==> config.mk <==
export PLATFORM = asap7
export DESIGN_NAME = state_machine_cpu
export DESIGN_NICKNAME = d
export VERILOG_FILES = /design/src/rtl/state_machine_cpu_pkg.sv /design/src/rtl/state_machine_alu.sv /design/src/rtl/state_machine_cpu.sv
export SDC_FILE = /design/constraint.sdc
export NUM_CORES = 1
export LEC_CHECK = 0
export ABC_AREA = 1
export BUFFER_PORTS_ARGS = -buffer_cell BUFx4_ASAP7_75t_R
export CAP_MARGIN = 20
export CORE_UTILIZATION = 25
export CORNER = BC
export CTS_CLUSTER_SIZE = 25
export DETAILED_ROUTE_END_ITERATION = 16
export GPL_TIMING_DRIVEN = 0
export HOLD_SLACK_MARGIN = 2.0
export PLACE_DENSITY = 0.52
export SYNTH_ARGS = -nofsm -noshare
export SYNTH_HDL_FRONTEND = slang
export SYNTH_SLANG_ARGS = --single-unit
==> constraint.sdc <==
# times in ps, capacitances in fF
create_clock -name clk -period 460 [get_ports clk]
set_input_delay 69 -clock clk [delete_from_list [all_inputs] [get_ports clk]]
set_output_delay 69 -clock clk [all_outputs]
set_load 1 [all_outputs]
==> src/rtl/state_machine_cpu_pkg.sv <==
// state_machine_cpu_pkg: shared types and constants for the y = 3x + 8 sequencer
// Provides the controller state encoding, the ALU opcode set and the affine constants.
package state_machine_cpu_pkg;
    typedef enum logic [2:0] {IDLE, LOAD, SHL, ADDX, ADDC, DONE} state_t;
    typedef enum logic [1:0] {ALU_PASS, ALU_SHL1, ALU_ADD} alu_op_t;
    localparam int COEF = 3;
    localparam logic signed [31:0] OFFSET = 32'sd8;
endpackage

==> src/rtl/state_machine_alu.sv <==
// state_machine_alu: combinational 32-bit ALU shared by every micro-operation
// Ports: a, b - signed operands; op - PASS/SHL1/ADD; r - signed result.
module state_machine_alu
    import state_machine_cpu_pkg::*;
(
    input  logic signed [31:0] a,
    input  logic signed [31:0] b,
    input  alu_op_t            op,
    output logic signed [31:0] r
);
    always_comb r = op == ALU_SHL1 ? a << 1 : op == ALU_ADD ? a + b : a;
endmodule

==> src/rtl/state_machine_cpu.sv <==
// state_machine_cpu: FSM-sequenced datapath computing y = 3x + 8, one micro-op per clock
// Ports: clk, rst_n (async, active-low); start + x_in launch a run from IDLE;
// y_out holds the last result; done pulses for one cycle when y_out updates.
module state_machine_cpu
    import state_machine_cpu_pkg::*;
(
    input  logic                clk,
    input  logic                rst_n,
    input  logic                start,
    input  logic signed [15:0]  x_in,
    output logic signed [31:0]  y_out,
    output logic                done
);
    state_t            state, state_nx;
    alu_op_t           op;
    logic signed [31:0] x_reg, acc, alu_a, alu_b, alu_r;

    always_ff @(posedge clk or negedge rst_n)
        if (!rst_n) state <= IDLE;
        else        state <= state_nx;

    always_comb begin
        state_nx = IDLE;
        case (state)
            IDLE:    state_nx = start ? LOAD : IDLE;
            LOAD:    state_nx = SHL;
            SHL:     state_nx = ADDX;
            ADDX:    state_nx = ADDC;
            ADDC:    state_nx = DONE;
            default: state_nx = IDLE;
        endcase
    end

    // LOAD routes x_reg through the ALU; later steps work on acc, and only ADDC adds the offset.
    always_comb begin
        op    = state == LOAD ? ALU_PASS : state == SHL ? ALU_SHL1 : ALU_ADD;
        alu_a = state == LOAD ? x_reg : acc;
        alu_b = state == ADDC ? OFFSET : x_reg;
    end

    state_machine_alu u_alu (.a(alu_a), .b(alu_b), .op(op), .r(alu_r));

    always_ff @(posedge clk or negedge rst_n)
        if (!rst_n) begin
            x_reg <= '0;
            acc   <= '0;
            y_out <= '0;
            done  <= 1'b0;
        end else begin
            if (state == IDLE && start) x_reg <= {{16{x_in[15]}}, x_in};
            if (state inside {LOAD, SHL, ADDX, ADDC}) acc <= alu_r;
            if (state == DONE) y_out <= acc;
            done <= state == DONE;
        end
endmodule

# Word-level counts from Yosys, hierarchy flattened
# Cells that the tools add are included.
totals:
  register_bits: 84
  output_inout_bits: 33
classes:
  n_mux: 8
  n_addsub: 1
  n_reduce_logical: 3
  n_eq_ne: 7
op_table:
  columns: ["op", "n"]
  rows:
  - ["$mux W32", 4]
  - ["$add A32 B32 Y32", 1]
  - ["$pmux W3 S5", 1]
  - ["$eq A3 B2 Y1 const B", 2]
  - ["$eq A3 B3 Y1 const B", 2]
  - ["$mux W2", 2]
  - ["$reduce_bool A4 Y1", 1]
  - ["$eq A3 B1 Y1 const B", 1]
  - ["$logic_not A3 Y1", 1]
  - ["$eq A2 B1 Y1 const B", 1]
  - ["$eq A2 B2 Y1 const B", 1]
  - ["$logic_and A1 B1 Y1", 1]
  - ["$mux W1", 1]

# Logic depth before layout (Yosys ltp)
# Gate-level depths: netlist of the first run.
logic_depth:
  ltp_word: 6
  mapped_depth: 18
  depth_no_buf: 16

# Modules after synthesis
# Synthesis of the first run repeated with hierarchy kept, for this count alone.
unflattened:
  hier_cells: 1080
  hier_area_um2: 139.749
modules_own_cells:
  columns: ["module", "cells_per_inst", "n_inst", "area_per_inst_um2"]
  rows:
  - ["state_machine_cpu", 463, 1, 73.410]
  - ["state_machine_alu", 617, 1, 66.339]

# Worst setup path before layout of the first run
# OpenSTA, ideal clock, no wires.
synth_path:
  path_type: "register to register"
  startpoint: "register state[0]"
  endpoint: "register acc[10]"
  path_stages_with_launch: 15
  path_buffers: 1
  arrival_time_ps: 320.6
  required_time_ps: 444.6
  synth_period_minus_slack_ps: 336.0
  path_slack_ps: 124.0
  cell_sequence: "DFFASRHQNx1 > NOR2x2 > BUFx6f > NAND3x1 > NAND2x2 > FAx1 > INVx1 > NAND3x1 > NOR2x1 > OAI21x1 > INVx1 > AOI21x1 > XNOR2x2 > AO21x1 > AOI22x1"
synth_between:
  elab_chain_cells: 6
  word_cells_on_any_way: 14
  classes_between: "add/sub: 1; eq/ne: 6; mux: 6; reduce/logical: 1"
synth_lines:
  columns: ["item", "line", "text"]
  rows:
  - ["from (decl)", "state_machine_cpu.sv:14", "state_t state, state_nx;"]
  - ["from (signal assigned)", "state_machine_cpu.sv:20", "else state <= state_nx;"]
  - ["parallel branches: the longest is 6 deep, another holds $add A32 B32 Y32", null, null]
  - ["to (signal assigned)", "state_machine_cpu.sv:51", "if (state inside {LOAD, SHL, ADDX, ADDC}) acc <= alu_r;"]
  - ["to (decl)", "state_machine_cpu.sv:16", "logic signed [31:0] x_reg, acc, alu_a, alu_b, alu_r;"]
# Several ways; the timed one is not identified.
# A chain may end at the register's enable or synchronous reset.

# Final worst setup path of the first run
# Same ends and word-level chain as after synthesis.

==> results.py, run 1 <==
metrics = {
    "status": {
        "status": "finished, final reports clean",
    },
    "timing": {
        "worst-slew-pin-transition_ps": 115,
        "period_needed_ps": 380,
        "final_hold_viol_count": 0,
        "grt_setup_unrepaired": "no",
        "period_share_pct": 82.6,
        "setup_violations": 0,
        "final.setup.tns_ps": 0,
        "clock_skew_ps": 3.40,
        "slew_headroom_pct": 64.1,
        "finalWorstSetupSlack_ps": 79.9,
        "report.final.slew_viol_count": 0,
        "max_freq_mhz": 2630,
    },
    "clock_tree": {
        "insertion_delay_ps": 45,
        "cts-root-buf": "BUFx8_ASAP7_75t_R",
        "ctsLongestPathBuffers": 2,
        "clk_transition_reported_paths_ps": 14,
        "post_cts.resized_instances": 0,
        "sinks_on_the_clock_net": 84,
        "tritoncts": "built",
        "cts_buffers": 9,
        "cts.repair_timing.setup_buffer_count": 0,
        "cts_hold_repair.buffers": 0,
        "clock_tree.htree_level_count": 3,
    },
    "setup_path": {
        "critPathMaxFanout": 10,
        "cp_data_arrival_time_ps": 410,
        "crit_path_max_incr_delay_ps": 71,
        "critical_path.startpoint_type": "register",
        "critPathRequiredTime_ps": 490,
        "worst_path_max_delay_cell": "DFFASRHQNx1_ASAP7_75t_R",
        "worst-r2r-cell-count": 14,
        "worstPathCellList": "NOR2x2 > BUFx6f > NAND3x1 > NAND2x2 > FAx1 > INVx1 > NAND3x1 > NOR2x1 > OAI21x1 > INVx1 > AOI21x1 > XNOR2x2 > AO21x1 > AOI22x1",
        "reg2reg_from": "state[0]",
        "r2r-end": "acc[10]",
        "worst-setup-path-type": "register to register",
        "critical_path.endpoint_type": "register",
        "rrSetupSlack_ps": 80,
    },
    "finish": {
        "post-route-util_pct": 28.5,
        "layout-area-overhead-vs-synth_pct": 13.2,
        "post_route_cells_drive_above_1_share_pct": 22.7,
        "layout.nets": 1223,
        "insertedDiodeCount": 0,
        "layoutNonFillerInstCount": 1372,
        "fill_cells": 2304,
    },
    "yosys": {
        "ys_dominant_reg_cell": "DFFASRHQNx1_ASAP7_75t_R",
        "ys_ff_latch": 84,
        "async_reset_ff_share_pct": 100,
        "netlist_area_um2": 124,
        "avgSynthCellArea_um2": 0.117,
        "yosysUniqueCellTypes": 37,
        "syn-instance-count": 1057,
        "yosys_warnings": 1,
        "ys_seq_area_share_pct": 25.7,
    },
    "detailed_routing": {
        "drtPass1Iterations": 3,
        "viasPerCell": 6.74,
        "vias": 9242,
        "final_antenna_net_count": 0,
        "drc": 0,
        "first_iter_violations": 126,
        "per_cell_routed_wire_length_um": 2.43,
        "wl_um": 3340,
    },
    "grt": {
        "grt_overflow_total": 0,
        "groute.usage.overall_pct": 6.95,
        "largest_net_degree_at_the_start_of_global_routing": 85,
        "wire_length_of_the_first_global_routing_pass_um": 4920,
        "via_count_of_the_first_global_routing_pass": 8301,
    },
    "floorplan": {
        "pin_count": 52,
        "die_height_um": 24.3,
        "die-area_um2": 590,
        "placementRows": 82,
        "initial_utilization_pct": 25.2,
        "floorplan.core_area_um2": 493,
        "chipWidth_um": 24.3,
    },
    "run": {
        "cap_viol_max_count": 0,
    },
    "placed_design": {
        "preCtsSetupSlack_ps": 85.4,
        "number_of_cells_after_detailed_placement": 1355,
        "dp_hpwl_um": 2720,
        "port_buffers": 51,
        "globalplace.congestion": 0.621,
    },
    "hold_path": {
        "min_path_type": "input pin to asynchronous set/reset pin",
    },
}
[worst max path at each step]
stage,from,end,slack (ps),depth (start not counted)
global route,state[0],acc[14],66,14
floorplan,state[0],acc[10],124,14
global placement,state[0],acc[14],85,14
CTS,state[0],acc[14],83,14
detailed placement,state[0],acc[14],85,14
finish,state[0],acc[10],80,14
[final cells by class]
cell class	count	area (um^2)	area share, %
tie	84	3.67	2.62
sequential	84	31.8	22.7
multi-input combinational	747	79.6	56.7
clock buffer	12	2.06	1.46
clock inverter	4	0.365	0.259
tap	164	4.78	3.40
inverter	179	8.06	5.74
timing repair buffer	52	5.53	3.93
buffer	46	4.52	3.22
[per-stage QoR]
step	hold slack, ps	cell area (um^2)
2_1_floorplan	38.3	128
3_3_place_gp	39.3	138
3_5_place_dp	39.6	138
4_1_cts	37.8	140
5_1_grt	33.8	140
6_report	33.9	140
[synth_stat cells, types with 2 or more instances]
cell type	count	area share (%)
AND2x2_ASAP7_75t_R	40	2.8
AND2x4_ASAP7_75t_R	2	0.23
AND3x1_ASAP7_75t_R	3	0.21
AO21x1_ASAP7_75t_R	76	5.4
AO32x1_ASAP7_75t_R	2	0.19
AOI21x1_ASAP7_75t_R	97	9.1
AOI22x1_ASAP7_75t_R	10	1.2
BUFx2_ASAP7_75t_R	26	1.5
BUFx3_ASAP7_75t_R	6	0.42
BUFx4f_ASAP7_75t_R	2	0.19
BUFx6f_ASAP7_75t_R	11	1.3
DFFASRHQNx1_ASAP7_75t_R	84	26
INVx1_ASAP7_75t_R	168	5.9
INVx2_ASAP7_75t_R	9	0.42
NAND2x1_ASAP7_75t_R	131	9.2
NAND2x2_ASAP7_75t_R	17	2.0
NAND3x1_ASAP7_75t_R	14	1.8
NAND3x2_ASAP7_75t_R	2	0.47
NOR2x1_ASAP7_75t_R	135	9.5
NOR2x2_ASAP7_75t_R	14	1.6
NOR3x1_ASAP7_75t_R	7	0.90
OA211x2_ASAP7_75t_R	6	0.56
OA21x2_ASAP7_75t_R	32	2.6
OAI21x1_ASAP7_75t_R	114	11
OR5x1_ASAP7_75t_R	4	0.38
XNOR2x2_ASAP7_75t_R	5	0.65
XOR2x2_ASAP7_75t_R	30	3.9
[cell usage in the layout, fill, tap and decap left out, types with 5 or more instances in the layout]
cell                       n
BUFx4_ASAP7_75t_R         51
TIEHIx1_ASAP7_75t_R       84
AND2x2_ASAP7_75t_R        40
OA21x2_ASAP7_75t_R        32
INVx2_ASAP7_75t_R          9
DFFASRHQNx1_ASAP7_75t_R   84
NOR3x1_ASAP7_75t_R         7
BUFx3_ASAP7_75t_R          6
AO21x1_ASAP7_75t_R        76
NAND2x2_ASAP7_75t_R       17
AOI21x1_ASAP7_75t_R       97
BUFx2_ASAP7_75t_R         27
XNOR2x2_ASAP7_75t_R        5
NAND3x1_ASAP7_75t_R       14
OA211x2_ASAP7_75t_R        6
BUFx6f_ASAP7_75t_R        11
OAI21x1_ASAP7_75t_R      114
NOR2x1_ASAP7_75t_R       135
INVx1_ASAP7_75t_R        168
BUFx8_ASAP7_75t_R         10
NAND2x1_ASAP7_75t_R      131
NOR2x2_ASAP7_75t_R        14
XOR2x2_ASAP7_75t_R        30
AOI22x1_ASAP7_75t_R       10
[critical path: cells and delay by family (launching register included)]
kind                       cells  cell delay, ps
buffers and inverters          3              54
adders and majority gates      1              33
DFF                            1              71
xor gates and xnor gates       1              27
AOI/OAI and AO/OA              4              59
and+or+nand+nor                5             111
[logic make-up (layout without fill, tap and decap cells)]
| kind of cell | after synthesis | after routing | synth area share (%) |
|---|---|---|---|
| buf+inv | 225 | 293 | 10.1 |
| flops | 84 | 84 | 25.7 |
| other cells | 1 | 84 | 0.0352 |
| simple gates | 371 | 371 | 29.4 |
| compound gates | 339 | 339 | 30.0 |
| xor+xnor | 36 | 36 | 4.66 |
| fa+ha+maj | 1 | 1 | 0.164 |
[per-layer routing]
layer | share of wire (%) | wire [um] | up-vias | GRT usage [%]
M1 | - | - | 3551 | -
M2 | 42 | 1410 | 5243 | 16.8
M3 | 49 | 1620 | 400 | 13.9
M4 | 7.2 | 241 | 48 | 1.57
M5 | 1.8 | 61 | 0 | 1.51
M6 | 0 | 0 | 0 | 0
M7 | 0 | 0 | - | 0
Power of run 1 is not shown: default switching activity piles up to over one toggle a cycle in this logic, so the estimate is an artifact.
==> run 2, diff against run 1 <==
--- a/config.mk
+++ b/config.mk
@@ -5,7 +5,7 @@
 export SDC_FILE = /design/constraint.sdc
 export NUM_CORES = 1
 export LEC_CHECK = 0
-export ABC_AREA = 1
+export ABC_AREA = 0
 export BUFFER_PORTS_ARGS = -buffer_cell BUFx4_ASAP7_75t_R
 export CAP_MARGIN = 20
 export CORE_UTILIZATION = 25
==> constraint.sdc (replaced) <==
# times in ps, capacitances in fF
create_clock -name clk -period 370 [get_ports clk]
set_input_delay 55.5 -clock clk [delete_from_list [all_inputs] [get_ports clk]]
set_output_delay 55.5 -clock clk [all_outputs]
set_load 1 [all_outputs]
==> results.py, run 2 <==
metrics = {
    "setup_path": {
        "reg2reg_from": "state[1]",
        "cp_data_arrival_time_ps": 405,
        "worst-setup-path-type": "register to register",
        "cp-startpoint": "state[1]",
        "critical_path.endpoint_type": "register",
        "worst-r2r-cell-count": 15,
        "critPathRequiredTime_ps": 408,
        "critPathMaxFanout": 8,
        "critical_path.startpoint_type": "register",
    },
    "hold_path": {
        "worst_hold_stages": 2,
        "min_path_type": "input pin to register",
        "hold_start": "x_in[5]",
    },
    "status": {
        "status": "finished, final reports clean",
    },
    "floorplan": {
        "die_height_um": 22.8,
        "placementRows": 76,
        "floorplan.core_area_um2": 427,
        "pin_count": 52,
        "die-area_um2": 521,
        "chipWidth_um": 22.8,
        "initial_utilization_pct": 25.4,
    },
    "timing": {
        "grt_setup_unrepaired": "yes",
        "max_freq_mhz": 2720,
        "report.final.slew_viol_count": 0,
        "period_share_pct": 99.3,
        "slew_headroom_pct": 37.8,
        "timing.hold.ws_ps": 19.6,
        "finalWorstSetupSlack_ps": 2.52,
        "clock_skew_ps": 3.26,
        "final_hold_viol_count": 0,
        "period_needed_ps": 367,
        "setup_violations": 0,
        "worst-slew-pin-transition_ps": 199,
    },
    "yosys": {
        "avgSynthCellArea_um2": 0.125,
        "syn-instance-count": 865,
        "yosysUniqueCellTypes": 47,
        "synthDominantCellAreaShare_pct": 29.4,
        "synth_largest_area_cell": "DFFASRHQNx1_ASAP7_75t_R",
        "netlist_top_cells_count": "AO21x1_ASAP7_75t_R (124), OA21x2_ASAP7_75t_R (102), DFFASRHQNx1_ASAP7_75t_R (84)",
        "netlist_area_um2": 108,
        "ys_dominant_reg_cell": "DFFASRHQNx1_ASAP7_75t_R",
        "post-synth-top-count-cell": "AO21x1_ASAP7_75t_R",
        "ys_top_cells_by_area": "DFFASRHQNx1_ASAP7_75t_R (29%), AO21x1_ASAP7_75t_R (10%), OA21x2_ASAP7_75t_R (9.6%)",
        "async_reset_ff_share_pct": 100,
        "ys_seq_area_share_pct": 29.4,
        "ys_ff_latch": 84,
        "yosys_warnings": 1,
    },
    "detailed_routing": {
        "viasPerCell": 7.51,
        "final_antenna_net_count": 0,
        "per_cell_routed_wire_length_um": 2.66,
        "wl_um": 3180,
        "first_iter_violations": 182,
        "vias": 8982,
        "drtPass1Iterations": 4,
        "drc": 0,
    },
    "clock_tree": {
        "insertion_delay_ps": 51,
        "ctsLongestPathBuffers": 2,
        "tritoncts": "built",
        "cts_hold_repair.buffers": 0,
        "cts-root-buf": "BUFx4_ASAP7_75t_R",
        "cts_buffers": 9,
        "clock_tree.htree_level_count": 3,
        "clk_transition_reported_paths_ps": 20,
        "sinks_on_the_clock_net": 84,
    },
    "finish": {
        "layout_commonest_cell": "AO21x1_ASAP7_75t_R",
        "layout-area-overhead-vs-synth_pct": 17.1,
        "post_route_cells_drive_above_1_share_pct": 40.6,
        "layout.nets": 1060,
        "final_area_um2": 127,
        "layout.cells.most_common_list": "AO21x1_ASAP7_75t_R (122), OA21x2_ASAP7_75t_R (102), DFFASRHQNx1_ASAP7_75t_R (84), TIEHIx1_ASAP7_75t_R (84), BUFx2_ASAP7_75t_R (75)",
        "insertedDiodeCount": 0,
    },
    "grt": {
        "grt_overflow_total": 0,
        "largest_net_degree_at_the_start_of_global_routing": 85,
        "grt_use_m4_pct": 1.19,
        "highest_utilization_routing_layer_at_the_global_route_stage": "M2",
        "via_count_of_the_first_global_routing_pass": 7761,
        "wire_length_of_the_first_global_routing_pass_um": 4680,
        "globalRoutem3Util_pct": 14.7,
        "m2_usage_pct": 17.4,
        "groute.usage.overall_pct": 7.27,
    },
    "placed_design": {
        "dp_hpwl_um": 2310,
        "globalplace.congestion": 0.587,
        "preCtsSetupSlack_ps": -80.5,
        "port_buffers": 51,
        "postPlaceCellArea_um2": 122,
    },
    "run": {
        "cap_viol_max_count": 0,
    },
}
## run 2: cells by family after synthesis
group / share of synthesized area, %
XOR/XNOR: 5.98
buffers and inverters: 9.17
adder cells (fa/ha/maj): 0.188
flip-flops: 29.4
AND/OR/NAND/NOR: 19.4
other: 0.0403
AO/OA/AOI/OAI: 35.9
## run 2: what timing repair did
| item | in CTS | in global routing |
|---|---|---|
| setup endpoints to repair | 14 | 11 |
| cloned | 1 | 1 |
| resized for setup | 22 | 7 |
| pin swaps | 9 | 11 |
| setup buffers | 23 | 11 |
## run 2: worst paths after layout
check / endpoint / slack, ps
worst min-delay path: x_reg[5] / 20
min in group asynchronous: y_out[0] / 25
worst max register to register: acc[29] / 3
worst max-delay path: acc[29] / 3
worst min register to register: y_out[13] / 48
max in group asynchronous: y_out[11] / 292
## run 2: layer usage
layer	vias to the layer above	wire [um]
M3	461	1560
M4	55	210
M2	5180	1340
M7	-	0
M6	0	0
M1	3286	-
M5	0	71
## run 2: worst max-delay path, stage by stage (launching register included)
cell	delay, ps
DFFASRHQNx1_ASAP7_75t_R	45
BUFx6f_ASAP7_75t_R	18
BUFx12f_ASAP7_75t_R	14
AND2x4_ASAP7_75t_R	16
BUFx3_ASAP7_75t_R	18
BUFx6f_ASAP7_75t_R	16
AO21x1_ASAP7_75t_R	16
AO222x2_ASAP7_75t_R	37
OR4x1_ASAP7_75t_R	30
OR3x1_ASAP7_75t_R	21
OA22x2_ASAP7_75t_R	20
AO22x2_ASAP7_75t_R	24
OA31x2_ASAP7_75t_R	22
OAI22x1_ASAP7_75t_R	14
XNOR2x1_ASAP7_75t_R	19
OA21x2_ASAP7_75t_R	16
## run 2: cell type report
cell class / count / area (um^2)
tie cells: 84 / 3.67
repair buffers: 86 / 8.41
well taps: 152 / 4.43
inverters: 72 / 3.28
plain buffers: 84 / 6.77
flip-flops and latches: 84 / 31.8
multi-input cells: 619 / 67.0
clock buffers: 12 / 1.40
clock inverters: 3 / 0.248
fillers: 2061 / 300
## run 2: stage by stage
| stage | cells | TNS [ps] | util [%] |
|---|---|---|---|
| 3_5_place_dp | 1151 | -743 | 28.7 |
| 5_1_grt | 1196 | -10.6 | 29.8 |
| 3_3_place_gp | 1151 | -756 | 28.7 |
| 6_report | 1196 | 0 | 29.8 |
| 2_1_floorplan | 948 | -222 | - |
| 4_1_cts | 1186 | 0 | 29.6 |
Power of run 2 is left out for the same reason.
==> run 3, diff against run 2 <==
--- a/config.mk
+++ b/config.mk
@@ -5,7 +5,7 @@
 export SDC_FILE = /design/constraint.sdc
 export NUM_CORES = 1
 export LEC_CHECK = 0
-export ABC_AREA = 0
+export ABC_AREA = 1
 export BUFFER_PORTS_ARGS = -buffer_cell BUFx4_ASAP7_75t_R
 export CAP_MARGIN = 20
 export CORE_UTILIZATION = 25
==> results.py, run 3 (same netlist as run 1, synthesis figures left out) <==
metrics = {
    "finish": {
        "final_area_um2": 141,
        "final-seq-area_um2": 31.8,
        "layoutNonFillerInstCount": 1374,
        "combined_area_of_the_multi_input_logic_cells_um2": 79.6,
        "fill_cells": 2304,
        "layout-area-overhead-vs-synth_pct": 13.4,
        "insertedDiodeCount": 0,
        "layout_commonest_cell": "INVx1_ASAP7_75t_R",
        "layout.nets": 1225,
        "layout.cells.most_common_list": "INVx1_ASAP7_75t_R (168), NOR2x1_ASAP7_75t_R (135), NAND2x1_ASAP7_75t_R (131)",
        "post_route_cells_drive_above_1_share_pct": 22.8,
    },
    "setup_path": {
        "cp_data_arrival_time_ps": 386,
        "cp-startpoint": "state[1]",
        "worst_path_max_delay_cell": "DFFASRHQNx1_ASAP7_75t_R",
        "worst-setup-path-type": "register to register",
        "rrSetupSlack_ps": 13,
        "worst_path_dominant_cell_family": "simple AND/OR/NAND/NOR gates",
        "critical_path.endpoint_type": "register",
        "r2r-end": "acc[10]",
        "critPathBufInv": 5,
        "critical_path.startpoint_type": "register",
        "crit_path_max_incr_delay_ps": 43,
        "worst-r2r-cell-count": 16,
        "reg2reg_from": "state[1]",
        "critPathRequiredTime_ps": 400,
        "worstPathCellList": "BUFx6f > INVx5 > NOR2x2 > BUFx6f > NAND3x1 > NAND2x2 > FAx1 > INVx1 > NAND3x1 > NOR2x1 > OAI21x1 > INVx1 > AOI21x1 > XNOR2x2 > AO21x1 > AOI22x1",
        "critPathMaxFanout": 10,
        "critical_path_cell_count": 16,
    },
    "floorplan": {
        "chipWidth_um": 24.3,
        "pin_count": 52,
        "initial_utilization_pct": 25.2,
        "die_height_um": 24.3,
        "placementRows": 82,
        "die-area_um2": 590,
        "floorplan.core_area_um2": 493,
    },
    "hold_path": {
        "min_path_type": "input pin to asynchronous set/reset pin",
    },
    "detailed_routing": {
        "vias": 9283,
        "viasPerCell": 6.76,
        "wl_um": 3340,
        "first_iter_violations": 127,
        "per_cell_routed_wire_length_um": 2.43,
        "drtPass1Iterations": 4,
        "drc": 0,
        "final_antenna_net_count": 0,
    },
    "timing": {
        "setup_violations": 0,
        "max_freq_mhz": 2800,
        "report.final.slew_viol_count": 0,
        "clock_skew_ps": 3.02,
        "slew_headroom_pct": 64.2,
        "grt_setup_unrepaired": "no",
        "final_hold_viol_count": 0,
        "period_needed_ps": 357,
        "finalWorstSetupSlack_ps": 13.4,
        "worst-slew-pin-transition_ps": 115,
        "period_share_pct": 96.4,
    },
    "grt": {
        "wire_length_of_the_first_global_routing_pass_um": 4930,
        "grt_overflow_total": 0,
        "via_count_of_the_first_global_routing_pass": 8320,
        "groute.usage.overall_pct": 6.95,
        "largest_net_degree_at_the_start_of_global_routing": 85,
    },
    "placed_design": {
        "number_of_cells_after_detailed_placement": 1355,
        "preCtsSetupSlack_ps": -4.62,
        "dp_hpwl_um": 2720,
        "globalplace.congestion": 0.621,
        "port_buffers": 51,
        "postPlaceCellArea_um2": 138,
    },
    "clock_tree": {
        "tritoncts": "built",
        "cts_hold_repair.buffers": 0,
        "ctsLongestPathBuffers": 2,
        "sinks_on_the_clock_net": 84,
        "clk_transition_reported_paths_ps": 14,
        "clock_tree.htree_level_count": 3,
        "cts_buffers": 9,
        "insertion_delay_ps": 44,
        "cts-root-buf": "BUFx8_ASAP7_75t_R",
        "post_cts.resized_instances": 0,
    },
    "run": {
        "cap_viol_max_count": 0,
    },
    "status": {
        "status": "finished, final reports clean",
    },
}
==> run 3: cell count changes in the layout (fill, tap and decap cells not counted), moves of 30 or more <==
cell / before / now
AO21x1_ASAP7_75t_R: 122 / 76
AOI21x1_ASAP7_75t_R: 19 / 97
BUFx2_ASAP7_75t_R: 75 / 27
BUFx3_ASAP7_75t_R: 37 / 7
INVx1_ASAP7_75t_R: 68 / 168
NAND2x1_ASAP7_75t_R: 57 / 131
NOR2x1_ASAP7_75t_R: 33 / 135
OA21x2_ASAP7_75t_R: 102 / 32
OAI21x1_ASAP7_75t_R: 12 / 114
OR3x1_ASAP7_75t_R: 42 / 1
==> run 3: cell type report <==
cell class | instances | share of cell area (%)
clock inverter | 4 | 0.259
buffer | 46 | 3.21
sequential | 84 | 22.6
inverter | 179 | 5.73
tap | 164 | 3.40
clock buffer | 12 | 1.46
multi-input combinational | 747 | 56.6
timing repair buffer | 54 | 4.09
tie | 84 | 2.61
==> run 3: worst max path at each step <==
| stage | end |
|---|---|
| after floorplan | acc[10] |
| after global placement | acc[14] |
| after detailed placement | acc[14] |
| after CTS | acc[10] |
| after global routing | acc[10] |
| final | acc[10] |
==> run 3: routing by layer <==
layer  global-route usage [%]  routed length (um)
M7                          0                   0
M6                          0                   0
M5                       1.51                  62
M4                       1.57                 242
M3                       13.9                1630
M2                       16.8                1400
==> run 3: per-stage QoR <==
stage	setup TNS, ps	util (%)	hold WS [ps]
final	0	28.6	19.9
after detailed placement	-8.60	28.0	39.6
after global routing	0	28.6	20.3
after global placement	-10.4	28.0	39.3
after floorplan	0	-	38.3
after CTS	0	28.5	24.3
==> run 3: worst register-to-register path: cells and delay by family (launching register included) <==
kind            cells  stage delay (ps)
flops               1               43
fa+ha+maj           1               32
simple gates        5               92
buf+inv             5               89
compound gates      4               60
xor+xnor            1               27
==> run 3: what timing repair did <==
item | in CTS | in global routing
cloned | 0 | 0
setup buffers | 2 | 0
hold endpoints to repair | 0 | 0
pin swaps | 0 | 1
setup endpoints to repair | 5 | 2
Power of run 3 is left out for the same reason.
